[src/rtl/apb_uart_tx32.sv]
// UART transmitter fed by the APB UART slave: one start bit, DATA_BITS data bits LSB first, one stop bit.
// Define UART_TX_PARITY_EN to insert an even-parity bit between the data and stop bits.
module apb_uart_tx32 #(
    parameter int CLKS_PER_BIT = 1042,
    parameter int DATA_BITS    = 32
) (
    input  logic        PCLK,
    input  logic        PRESETn,
    input  logic        start,
    input  logic [31:0] To_TX,
    output logic        tx_serial,
    output logic        tx_busy,
    output logic        Tx_done
);

    localparam int CNT_W = (CLKS_PER_BIT > 1) ? $clog2(CLKS_PER_BIT) : 1;
    localparam int IDX_W = $clog2(DATA_BITS);
    localparam logic [CNT_W-1:0] CNT_LAST = CNT_W'(CLKS_PER_BIT - 1);
    localparam logic [CNT_W-1:0] CNT_DONE = CNT_W'(CLKS_PER_BIT - 2);
    localparam logic [IDX_W-1:0] IDX_LAST = IDX_W'(DATA_BITS - 1);

`ifdef UART_TX_PARITY_EN
    typedef enum logic [2:0] {IDLE, START, DATA, PARITY, STOP} state_t;
`else
    typedef enum logic [1:0] {IDLE, START, DATA, STOP} state_t;
`endif

    state_t                 state_reg;
    logic [CNT_W-1:0]       cnt_reg;
    logic [IDX_W-1:0]       idx_reg;
    logic [DATA_BITS-1:0]   shift_reg;
    logic                   bit_end;

    assign bit_end = (cnt_reg == CNT_LAST);

    // Outputs are registered alongside the state, so each transition loads the line
    // level that belongs to the bit being entered.
    always_ff @(posedge PCLK or negedge PRESETn) begin
        if (!PRESETn) begin
            state_reg <= IDLE;
            cnt_reg   <= '0;
            idx_reg   <= '0;
            shift_reg <= '0;
            tx_serial <= 1'b1;
            tx_busy   <= 1'b0;
            Tx_done   <= 1'b0;
        end else begin
            Tx_done <= 1'b0;
            case (state_reg)
                IDLE: begin
                    tx_serial <= 1'b1;
                    tx_busy   <= 1'b0;
                    cnt_reg   <= '0;
                    idx_reg   <= '0;
                    if (start) begin
                        shift_reg <= To_TX[DATA_BITS-1:0];
                        state_reg <= START;
                        tx_serial <= 1'b0;
                        tx_busy   <= 1'b1;
                    end
                end
                START: begin
                    if (bit_end) begin
                        cnt_reg   <= '0;
                        idx_reg   <= '0;
                        state_reg <= DATA;
                        tx_serial <= shift_reg[0];
                    end else begin
                        cnt_reg <= cnt_reg + CNT_W'(1);
                    end
                end
                DATA: begin
                    if (bit_end) begin
                        cnt_reg <= '0;
                        if (idx_reg == IDX_LAST) begin
`ifdef UART_TX_PARITY_EN
                            state_reg <= PARITY;
                            tx_serial <= ^shift_reg;
`else
                            state_reg <= STOP;
                            tx_serial <= 1'b1;
`endif
                        end else begin
                            idx_reg   <= idx_reg + IDX_W'(1);
                            tx_serial <= shift_reg[idx_reg + IDX_W'(1)];
                        end
                    end else begin
                        cnt_reg <= cnt_reg + CNT_W'(1);
                    end
                end
`ifdef UART_TX_PARITY_EN
                PARITY: begin
                    if (bit_end) begin
                        cnt_reg   <= '0;
                        state_reg <= STOP;
                        tx_serial <= 1'b1;
                    end else begin
                        cnt_reg <= cnt_reg + CNT_W'(1);
                    end
                end
`endif
                STOP: begin
                    if (bit_end) begin
                        cnt_reg <= '0;
                        idx_reg <= '0;
                        // A request on the final stop cycle chains straight into the next frame.
                        if (start) begin
                            shift_reg <= To_TX[DATA_BITS-1:0];
                            state_reg <= START;
                            tx_serial <= 1'b0;
                            tx_busy   <= 1'b1;
                        end else begin
                            state_reg <= IDLE;
                            tx_serial <= 1'b1;
                            tx_busy   <= 1'b0;
                        end
                    end else begin
                        cnt_reg <= cnt_reg + CNT_W'(1);
                        if (cnt_reg == CNT_DONE) begin
                            Tx_done <= 1'b1;
                        end
                    end
                end
                default: begin
                    state_reg <= IDLE;
                    cnt_reg   <= '0;
                    tx_serial <= 1'b1;
                    tx_busy   <= 1'b0;
                end
            endcase
        end
    end

endmodule

[config.mk]
export PLATFORM = asap7
export DESIGN_NAME = apb_uart_tx32
export DESIGN_NICKNAME = d
export VERILOG_FILES = /design/src/rtl/apb_uart_tx32.sv
export SDC_FILE = /design/constraint.sdc
export NUM_CORES = 1
export LEC_CHECK = 0
export BUFFER_PORTS_ARGS = -buffer_cell BUFx2_ASAP7_75t_R
export CAP_MARGIN = 5
export CORE_ASPECT_RATIO = 1.25
export CORE_MARGIN = 1
export CORE_UTILIZATION = 60
export CORNER = TC
export CTS_CLUSTER_DIAMETER = 15
export CTS_CLUSTER_SIZE = 8
export DETAILED_ROUTE_END_ITERATION = 6
export MAX_ROUTING_LAYER = M5
export PLACE_DENSITY = 0.88
export RECOVER_POWER = 25
export SLEW_MARGIN = 20
export SYNTH_ARGS = -nofsm -noshare
export SYNTH_HDL_FRONTEND = slang
export SYNTH_SLANG_ARGS = --single-unit
[constraint.sdc]
# times in ps, capacitances in fF
create_clock -name PCLK -period 680 [get_ports PCLK]
set_clock_uncertainty 15 [all_clocks]
set_input_delay 68 -clock PCLK [delete_from_list [all_inputs] [get_ports PCLK]]
set_output_delay 68 -clock PCLK [all_outputs]
set_load 1 [all_outputs]
After elaboration in Yosys (flattened, before gate mapping)
Index checks and enable logic that the tools add are counted.
W data, S select, Z words.
{ "totals": {"register_bits": 53, "inputBits": 35, "output_inout_bits": 3, "elab_cells": 61} }
{ "op_classes": {"addsub": 2, "order_cmp": 1, "n_eq_ne": 13, "n_mux": 30, "reduce_logical": 8} }
{ "ops": {"columns": ["op", "count"], "rows": [
  ["$mux W32", 2],
  ["$pmux W32 S2", 1],
  ["$eq A11 B11 Y1 const B", 2],
  ["$pmux W11 S2", 1],
  ["$mux W5", 3],
  ["$pmux W5 S3", 1],
  ["$mux W1", 12],
  ["$ne A2 B2 Y1 const B", 6],
  ["$add A11 B1 Y11 const B", 1],
  ["$mux W11", 1],
  ["$mux W2", 5],
  ["$pmux W2 S4", 1],
  ["$lt A5 B6 Y1 const B", 1],
  ["$reduce_and A3 Y1", 2],
  ["$add A5 B1 Y5 const B", 1],
  ["$bmux W1 S5", 1],
  ["$eq A5 B5 Y1 const B", 1],
  ["$reduce_and A5 Y1", 1],
  ["$eq A2 B2 Y1 const B", 2],
  ["$pmux W1 S4", 1],
  ["$reduce_or A3 Y1", 1],
  ["$eq A2 B1 Y1 const B", 1],
  ["$logic_not A2 Y1", 1],
  ["$ne A2 B1 Y1 const B", 1],
  ["other kinds (4)", 4]
]} }

Longest topological paths before layout
Gate-level depths: netlist of run 1.
{ "logic_depth": {"depth_word": 6, "ltp_mapped": 9} }

Worst setup path after synthesis of run 1
OpenSTA, ideal clock, no wires.
{ "synth_path": {"path_type": "register to register", "from": "reg cnt_reg[8]", "to": "reg shift_reg[4]", "t_arrival_ps": 291.4, "setup_slack_ps": 354.8, "stages_incl_launch_ff": 10, "n_path_buf": 3, "synth_period_minus_slack_ps": 325.2, "path_cell_list": "DFFASRHQNx1 -> BUFx6f -> INVx1 -> OR4x1 -> OR5x1 -> AO21x1 -> BUFx6f -> BUFx12f -> NAND2x1 -> OA21x2"} }
{ "synth_between": {"elab_chain_len": 3} }
{ "synth_rtl": {"columns": ["element", "line_no", "text"], "rows": [
  ["start, declared", "29", "logic [CNT_W-1:0] cnt_reg;"],
  ["start signal, assigned", "69", "cnt_reg <= cnt_reg + CNT_W'(1);"],
  ["start signal, assigned", "88", "cnt_reg <= cnt_reg + CNT_W'(1);"],
  ["start signal, assigned", "118", "cnt_reg <= cnt_reg + CNT_W'(1);"],
  ["$eq A11 B11 Y1", "34", "assign bit_end = (cnt_reg == CNT_LAST);"],
  ["$ne A2 B2 Y1 (no source line)", null, null],
  ["$reduce_and A2 Y1 (no source line)", null, null],
  ["end signal, assigned", "56", "shift_reg <= To_TX[DATA_BITS-1:0];"],
  ["end signal, assigned", "108", "shift_reg <= To_TX[DATA_BITS-1:0];"],
  ["end, declared", "31", "logic [DATA_BITS-1:0] shift_reg;"]
]} }
No other way between the ends.
A chain may end at the register's enable or synchronous reset.

Final worst setup path of run 1
{ "layout_path": {"from": "reg cnt_reg[8]", "to": "reg shift_reg[20]"} }
Same word-level chain as after synthesis.

==> metrics.csv, run 1 <==
metric,value,unit
Net Sw Frac,28.1,%
DRT iter0 DRCs,41,
M4 routed WL,40,um
placer congestion estimate,0.595,
Max Freq,2.20,GHz
CP Capture Type,flip-flop,
share of cells above drive strength 1,31.9,%
Avg WL per Cell,1.50,um
Longest Clk Path Bufs,2,
core footprint,67.9,um^2
post-route cell area,48.0,um^2
worst path required time,707,ps
share of the synthesized area in the top cell type,48.3,%
Comb power frac,12.0,%
pwr dens,2740,mW/mm^2
Inst Count DP,417,
Min-Delay Path Class,in -> reg,
diodes inserted,0,
synth warn,1,
num rows,34,
Post-Syn Area per Cell,0.151,um^2
Setup Crit Path Kind,reg -> reg,
wire length on M3,349,um
worst rel slew slack,36.8,%
TritonRoute pass-1 iters,4,
Hold Path Sink,shift_reg[9],
root buf cell,BUFx2,
hold_sp,To_TX[9],
number of flip-flops in the largest register,32,
r2r endpoint,shift_reg[20],
final std cells w/o fill,428,
worst-path maximum fanout,45,
post-synth cell types,33,
sequential element share of the synthesized area,48.3,%
largest net degree at the start of global routing,54,
P_sw,0.0370,mW
worst slew pin tran,202,ps
Clock Pin Slew Worst Setup and Hold Paths,47,ps
die area,107,um^2
Num Clock Sinks,53,
nets,395,
cts repair resizes,0,
Die W,9.45,um
setup TNS,0,ps
VDD IR max,1.01,mV
Syn Inst Count,276,
HPWL reported at the end of detailed placement,475,um
Initial Util,61.3,%
Layout Utilization,70.7,%
reg2reg path depth,7,
R2R Setup Slk,226,ps
Seq cells post-synth,53,
GRT Resource Usage Total,10.3,%
max cap viols,0,
vias,2658,
hold path depth,2,
Setup Buffers After CTS,0,
Skew-Pair Late Insertion Delay,59,ps
data arrival time of the worst path,481,ps
Ports,38,
global route overflow,0,
Pwr Total,0.132,mW
P_leak,35.3,nW
status,"finished, final reports clean",
most frequent cells in the layout,"53 x DFFASRHQNx1, 53 x TIEHIx1, 50 x NAND2x1",
fin crit share,66.8,%
# DRC,0,
CP startpoint kind,flip-flop,
Inserted Clock Buffers,5,
H-tree Lvls,2,
placed cell area,46.8,um^2
RSZ-0062 raised after global routing,no,
"Min Clock Period, post-route",454,ps
Routed Wire Length,642,um
reg-to-reg startpoint,cnt_reg[8],
final hold vios,0,
wire length on M2,226,um
first-pass GRT wire length,1100,um
Port-buffer cells,37,
Via-to-Cell Ratio,6.21,
Routed Antenna Nets,0,
Post-Syn Area,41.6,um^2
dominant cells by area after synthesis,"DFFASRHQNx1 48%, NAND2x1 11%, OA21x2 8.8%",
Seq pwr share,57.0,%
Clk pwr share,30.9,%
Hold Buf Count CTS,0,
vias in the first global route,2529,
Die Span Y,11.3,um
Max Slew Vio Count,0,
area grow syn2layout,15.3,%
setup violators final,0,
CTS tree,built,
Pint,0.0945,mW
Yosys top cell by area,DFFASRHQNx1,
[critical path, cell delays in order, from the launching register on]
cell and delay [ps]:
DFFASRHQNx1 90, INVx1 15, OR4x1 45, OR5x1 59
AO21x2 94, BUFx3 69, NAND2x1 20, OA21x2 24
[logic make-up after synthesis]
| family | synth area share (%) |
|---|---|
| AO/OA/AOI/OAI | 22.6 |
| XOR/XNOR | 2.00 |
| buffers and inverters | 7.32 |
| flip-flops | 48.3 |
| other | 0.105 |
| AND/OR/NAND/NOR | 19.7 |
[synth_stat cells]
master and count:
DFFASRHQNx1 53, NAND2x1 50, OA21x2 36, INVx1 25
OAI21x1 11, OA211x2 10, AND3x1 9, AO21x1 9
AND2x2 8, BUFx3 8, BUFx2 6, OR3x1 6
OR4x1 6, AO32x1 4, OAI22x1 4, AND4x1 3
AOI21x1 3, NOR2x1 3, OR2x2 3, BUFx12f 2
BUFx6f 2, OA31x2 2, XNOR2x1 2, XOR2x2 2
AND2x4 1, AND5x1 1, AO22x1 1, AOI211x1 1
AOI221x1 1, OA22x2 1, OR5x1 1, TIEHIx1 1
XNOR2x2 1
[per-stage QoR]
step	setup WS [ps]	hold slack [ps]
after floorplan	355	26.3
after global placement	245	42.0
after detailed placement	239	42.1
after CTS	228	6.82
after global routing	212	3.79
final	226	7.47
[final cells by class]
| type | instances | area (um^2) |
|---|---|---|
| timing repair buffer | 43 | 3.41 |
| clock inverter | 1 | 0.0875 |
| tie | 53 | 2.32 |
| clock buffer | 6 | 0.539 |
| inverter | 25 | 1.09 |
| fill | 365 | 19.9 |
| multi-input combinational | 179 | 18.5 |
| tap | 68 | 1.98 |
| sequential | 53 | 20.1 |
[power groups by stage]
stage / Sequential [mW] / Clock [mW] / Combinational [mW]
floorplan: 0.0774 / 0 / 0.00935
global route: 0.0753 / 0.0436 / 0.0168
finish: 0.0751 / 0.0407 / 0.0158
detailed placement: 0.0778 / 0 / 0.0149
CTS: 0.0752 / 0.0410 / 0.0149
global placement: 0.0778 / 0 / 0.0147
[per-layer routing]
| layer | track usage [%] | part of all wire, % |
|---|---|---|
| M5 | 2.54 | 4.0 |
| M2 | 17.0 | 35 |
| M6 | - | 0 |
| M4 | 1.51 | 6.2 |
| M3 | 17.3 | 54 |
| M7 | - | 0 |
[worst max-delay path by stage]
stage | start | endpoint | depth (start not counted)
3_3_place_gp | cnt_reg[8] | shift_reg[27] | 7
4_1_cts | cnt_reg[8] | shift_reg[20] | 7
5_1_grt | cnt_reg[8] | shift_reg[22] | 7
3_5_place_dp | cnt_reg[8] | shift_reg[20] | 7
6_report | cnt_reg[8] | shift_reg[20] | 7
2_1_floorplan | cnt_reg[8] | shift_reg[4] | 9
(Power assumes the default switching activity.)
==> run 2, diff against run 1 <==
Settings changed: CORE_UTILIZATION 60 to 59, PLACE_DENSITY 0.88 to 0.87.
Clock period 680 ps to 460 ps, I/O delays scaled along.
==> run 2 against run 1 <==
Critical path depth unchanged. Combinational power up 70%. Flip-flop and latch count unchanged. Core utilization up 2.6 points. Maximum frequency up 19%. Clock power up 42%. Sequential power up 48%. Largest cell class unchanged. Highest routed layer unchanged.
==> metrics.csv, run 2 (same netlist as run 1, synthesis figures left out) <==
metric,value,unit,change
status,"finished, final reports clean",,unchanged
Setup Buffers After CTS,0,,unchanged
worst rel slew slack,23.4,%,was 36.8%
first element of the critical path,cnt_reg[8],,unchanged
Max Freq,2.61,GHz,was 2.20 GHz
TritonRoute pass-1 iters,3,,was 4
diodes inserted,0,,unchanged
Ports,38,,unchanged
data arrival time of the worst path,410,ps,was 481 ps
global route overflow,0,,unchanged
Hold Path Sink,shift_reg[20],,was shift_reg[9]
fin crit share,83.2,%,was 66.8%
GRT Resource Usage Total,11.2,%,was 10.3%
wire length on M3,393,um,was 349 um
Inst Count DP,420,,was 417
Inserted Clock Buffers,5,,unchanged
most frequent cells in the layout,"77 x BUFx2, 53 x DFFASRHQNx1, 53 x TIEHIx1",,"was 53 x DFFASRHQNx1, 53 x TIEHIx1, 50 x NAND2x1"
worst path required time,487,ps,was 707 ps
pwr dens,3900,mW/mm^2,was 2740 mW/mm^2
DRT iter0 DRCs,71,,was 41
area grow syn2layout,20.4,%,was 15.3%
Port-buffer cells,37,,unchanged
CTS tree,built,,unchanged
CP startpoint kind,flip-flop,,unchanged
Routed Wire Length,709,um,was 642 um
Hold Buf Count CTS,32,,was 0
wire length on M2,234,um,was 226 um
VDD IR max,1.59,mV,was 1.01 mV
setup TNS,0,ps,unchanged
Skew-Pair Late Insertion Delay,58,ps,was 59 ps
root buf cell,BUFx2,,unchanged
worst-path maximum fanout,15,,was 45
slowest CP cell,DFFASRHQNx1,,was AO21x2
DP Worst Slack,87.8,ps,was 239 ps
final std cells w/o fill,460,,was 428
FF/Latch Area,20.1,um^2,unchanged
M4 routed WL,54,um,was 40 um
worst slew pin tran,245,ps,was 202 ps
largest net degree at the start of global routing,54,,unchanged
reg-to-reg startpoint,cnt_reg[8],,unchanged
core footprint,68.4,um^2,was 67.9 um^2
CP max stage delay,89,ps,was 94 ps
Clock Pin Slew Worst Setup and Hold Paths,45,ps,was 47 ps
Avg WL per Cell,1.54,um,was 1.50 um
H-tree Lvls,2,,unchanged
Initial Util,60.8,%,was 61.3%
Die W,9.51,um,was 9.45 um
die area,108,um^2,was 107 um^2
Routed Antenna Nets,0,,unchanged
final hold vios,0,,unchanged
R2R Setup Slk,77,ps,was 226 ps
Max Slew Vio Count,0,,unchanged
Longest Clk Path Bufs,2,,unchanged
Via-to-Cell Ratio,6.17,,was 6.21
Die Span Y,11.4,um,was 11.3 um
cell breakdown of the critical path,INVx1 > OR4x1 > OR5x1 > AO21x2 > BUFx3 > NAND2x1 > OA21x2,,unchanged
vias,2838,,"was 2,658"
nets,426,,was 395
"most common cell after layout, fill and taps aside",BUFx2,,
first-pass GRT wire length,1190,um,was 1100 um
CP Capture Type,flip-flop,,unchanged
r2r endpoint,shift_reg[11],,was shift_reg[20]
Fill cells,360,,was 365
num rows,34,,unchanged
# DRC,0,,unchanged
multi-input logic area,18.5,um^2,unchanged
RSZ-0062 raised after global routing,no,,unchanged
max cap viols,0,,unchanged
hold path depth,3,,was 2
Num Clock Sinks,53,,unchanged
cts repair resizes,0,,unchanged
number of flip-flops in the largest register,32,,unchanged
share of cells above drive strength 1,37.5,%,was 31.9%
hold_sp,To_TX[20],,was To_TX[9]
placer congestion estimate,0.572,,was 0.595
HPWL reported at the end of detailed placement,501,um,was 475 um
P_leak,37.7,nW,was 35.3 nW
Final Worst Setup Slack,77.1,ps,was 226 ps
reg2reg path depth,7,,unchanged
Setup Crit Path Kind,reg -> reg,,unchanged
setup violators final,0,,unchanged
Min-Delay Path Class,in -> reg,,unchanged
vias in the first global route,2687,,"was 2,529"
"Min Clock Period, post-route",383,ps,was 454 ps
## run 2: cell count changes in the layout (fill, tap and decap cells not counted), sizes merged
cell and delta:
BUF +33, INV -1
## run 2: through the flow
stage	utilization (%)	hold WS (ps)	power (mW)	area, um^2
floorplan	-	4.33	0.128	43.9
global placement	69.0	42.2	0.137	47.2
detailed placement	69.0	46.1	0.137	47.2
CTS	73.3	3.36	0.195	50.1
global route	73.3	0.708	0.201	50.1
finish	73.3	2.87	0.196	50.1
## run 2: worst max path at each step
stage	end	depth (start not counted)
floorplan	shift_reg[4]	9
global route	shift_reg[5]	7
global placement	shift_reg[5]	7
detailed placement	shift_reg[9]	7
finish	shift_reg[11]	7
CTS	shift_reg[5]	7
## run 2: final cells by class
class	count	area share, %
Sequential cell	53	40.1
Tie cell	53	4.63
Timing Repair Buffer	74	11.1
Inverter	25	2.18
Multi-Input combinational cell	179	36.8
Tap cell	68	3.96
Clock buffer	8	1.16
## run 2: where the power goes
group / total (mW) / switching [mW] / internal (mW) / leakage, nW
logic: 0.0269 / 0.0118 / 0.0150 / 27.5
registers: 0.111 / 0.00347 / 0.108 / 9.63
clock network: 0.0576 / 0.0401 / 0.0175 / 0.546
total: 0.196 / 0.0554 / 0.140 / 37.7
## run 2: worst max-delay path: cells and delay by family, from the launching register on
kind	cells	cell delay [ps]
and+or+nand+nor	3	121
buffers and inverters	2	62
AOI/OAI and AO/OA	2	76
DFF	1	89
## run 2: routing by layer
| layer | up-vias | global-route usage (%) | part of all wire [%] |
|---|---|---|---|
| M1 | 1108 | - | - |
| M2 | 1558 | 17.1 | 33 |
| M3 | 146 | 19.5 | 55 |
| M4 | 26 | 2.58 | 7.6 |
| M5 | 0 | 2.60 | 3.7 |
| M6 | 0 | - | 0 |
| M7 | - | - | 0 |
==> run 3, diff against run 2 <==
Clock period 460 ps to 370 ps, I/O delays scaled along.
==> run 3 against run 2 <==
Sequential share of layout area fell by 2.3 points. Cell area up 6.0%. Critical path type unchanged. Register-to-register slack worse by 75 ps. Global-route usage up 1.2 points. Core utilization increased by 4.4 points. Worst hold slack better by 1.3 ps. Die area is the same. Largest cell class unchanged. Flip-flop and latch count is the same.
==> metrics.csv, run 3 (same netlist as run 1, synthesis figures left out) <==
metric,value,unit,change
status,"finished, final reports clean",,unchanged
Ports,38,,unchanged
P_leak,41.3,nW,was 37.7 nW
# DRC,0,,unchanged
worst-path maximum fanout,48,,was 15
CP max stage delay,79,ps,was 89 ps
die area,108,um^2,unchanged
worst rel slew slack,45.1,%,was 23.4%
Fill cells,314,,was 360
fin crit share,99.3,%,was 83.2%
CP Capture Type,flip-flop,,unchanged
num rows,34,,unchanged
setup violators final,0,,unchanged
reg-to-reg startpoint,cnt_reg[9],,was cnt_reg[8]
number of flip-flops in the largest register,32,,unchanged
Die Span Y,11.4,um,unchanged
Initial Util,60.8,%,unchanged
placer congestion estimate,0.616,,was 0.572
final hold vios,0,,unchanged
Pwr Total,0.249,mW,was 0.196 mW
largest net degree at the start of global routing,49,,was 54
Inserted Clock Buffers,5,,unchanged
"Min Clock Period, post-route",367,ps,was 383 ps
r2r endpoint,shift_reg[23],,was shift_reg[11]
share of cells above drive strength 1,43.3,%,was 37.5%
slowest CP cell,DFFASRHQNx1,,unchanged
hold_sp,start,,was To_TX[20]
hold path depth,4,,was 3
Num Clock Sinks,53,,unchanged
multi-input logic area,18.5,um^2,unchanged
"most common cell after layout, fill and taps aside",BUFx2,,unchanged
Via-to-Cell Ratio,6.17,,about the same
Port-buffer cells,37,,unchanged
data arrival time of the worst path,394,ps,was 410 ps
FF/Latch Area,20.1,um^2,unchanged
pwr dens,4690,mW/mm^2,was 3900 mW/mm^2
diodes inserted,0,,unchanged
most frequent cells in the layout,"110 x BUFx2, 53 x DFFASRHQNx1, 53 x TIEHIx1",,"was 77 x BUFx2, 53 x DFFASRHQNx1, 53 x TIEHIx1"
nets,466,,was 426
vias in the first global route,3083,,"was 2,687"
vias,3083,,"was 2,838"
VDD IR max,1.48,mV,was 1.59 mV
global route overflow,0,,unchanged
CTS tree,built,,unchanged
worst path required time,397,ps,was 487 ps
DRT iter0 DRCs,79,,was 71
Skew-Pair Late Insertion Delay,58,ps,about the same
root buf cell,BUFx2,,unchanged
Max Slew Vio Count,0,,unchanged
reg2reg path depth,7,,unchanged
Routed Antenna Nets,0,,unchanged
RSZ-0062 raised after global routing,no,,unchanged
core footprint,68.4,um^2,unchanged
setup TNS,0,ps,unchanged
Max Freq,2.72,GHz,was 2.61 GHz
cts repair resizes,0,,unchanged
Hold WS,4.21,ps,was 2.87 ps
cell breakdown of the critical path,INVx1 > OR4x1 > OR5x1 > AO21x2 > BUFx10 > NAND2x1 > OA21x2,,was INVx1 > OR4x1 > OR5x1 > AO21x2 > BUFx3 > NAND2x1 > OA21x2
Min-Delay Path Class,in -> reg,,unchanged
Longest Clk Path Bufs,2,,unchanged
Setup Crit Path Kind,reg -> reg,,unchanged
Routed Wire Length,789,um,was 709 um
TritonRoute pass-1 iters,4,,was 3
GRT Resource Usage Total,12.4,%,was 11.2%
Die W,9.51,um,unchanged
first-pass GRT wire length,1310,um,was 1190 um
Avg WL per Cell,1.58,um,was 1.54 um
max cap viols,0,,unchanged
CP startpoint kind,flip-flop,,unchanged
Clock Pin Slew Worst Setup and Hold Paths,45,ps,about the same
HPWL reported at the end of detailed placement,523,um,was 501 um
worst slew pin tran,176,ps,was 245 ps
area grow syn2layout,27.6,%,was 20.4%
Hold Path Sink,state_reg[0],,was shift_reg[20]
H-tree Lvls,2,,unchanged
R2R Setup Slk,3,ps,was 77 ps
==> run 3: changes by cell type in the layout (fill, tap and decap cells not counted) <==
cell,delta
BUFx3,+8
BUFx2,+33
BUFx6f,-2
BUFx10,+1
==> run 3: how the worst max path moves through the flow <==
stage	start	to	slack, ps	cells past startpoint
final	cnt_reg[9]	shift_reg[23]	3	7
after global routing	cnt_reg[9]	shift_reg[19]	0.6	7
after CTS	cnt_reg[9]	shift_reg[14]	21	7
after detailed placement	cnt_reg[9]	shift_reg[14]	32	7
after global placement	cnt_reg[1]	shift_reg[20]	38	7
after floorplan	cnt_reg[8]	shift_reg[4]	45	9
==> run 3: worst max-delay path: cells and delay by family (launching register included) <==
kind | cells | cell delay (ps)
AO/OA/AOI/OAI | 2 | 57
buffers and inverters | 2 | 44
AND/OR/NAND/NOR | 3 | 134
flip-flops | 1 | 79
==> run 3: per-stage QoR <==
stage          util (%)  instances  cell area (um^2)  setup WS [ps]
5_1_grt            77.7        500              53.1          0.569
3_3_place_gp       69.9        427              47.8           37.6
6_report           77.7        500              53.1           2.51
3_5_place_dp       69.9        427              47.8           31.8
2_1_floorplan         -        328              43.9           44.8
4_1_cts            77.7        500              53.1           20.7
==> run 3: layout make-up <==
type	instances	share of cell area, %
Clock buffer	8	1.10
Inverter	25	2.06
Multi-Input combinational cell	179	34.7
Sequential cell	53	37.8
Tap cell	68	3.73
Tie cell	53	4.36
Timing Repair Buffer	114	16.2
==> run 3: layer usage <==
metal / wire [um] / GRT usage, %
M7: 0 / -
M6: 0 / -
M5: 41 / 3.80
M4: 55 / 2.15
M3: 444 / 22.4
M2: 247 / 17.7
==> run 3: repair_timing <==
| item | 4_1_cts | 5_1_grt |
|---|---|---|
| hold buffers | 65 | 0 |
| setup buffers | 0 | 0 |
| hold endpoints to repair | 71 | 0 |
==> run 3: power breakdown <==
group	switching, mW	total [mW]	internal, mW
Clock	0.0494	0.0711	0.0217
Sequential	0.00445	0.138	0.134
Combinational	0.0166	0.0400	0.0233
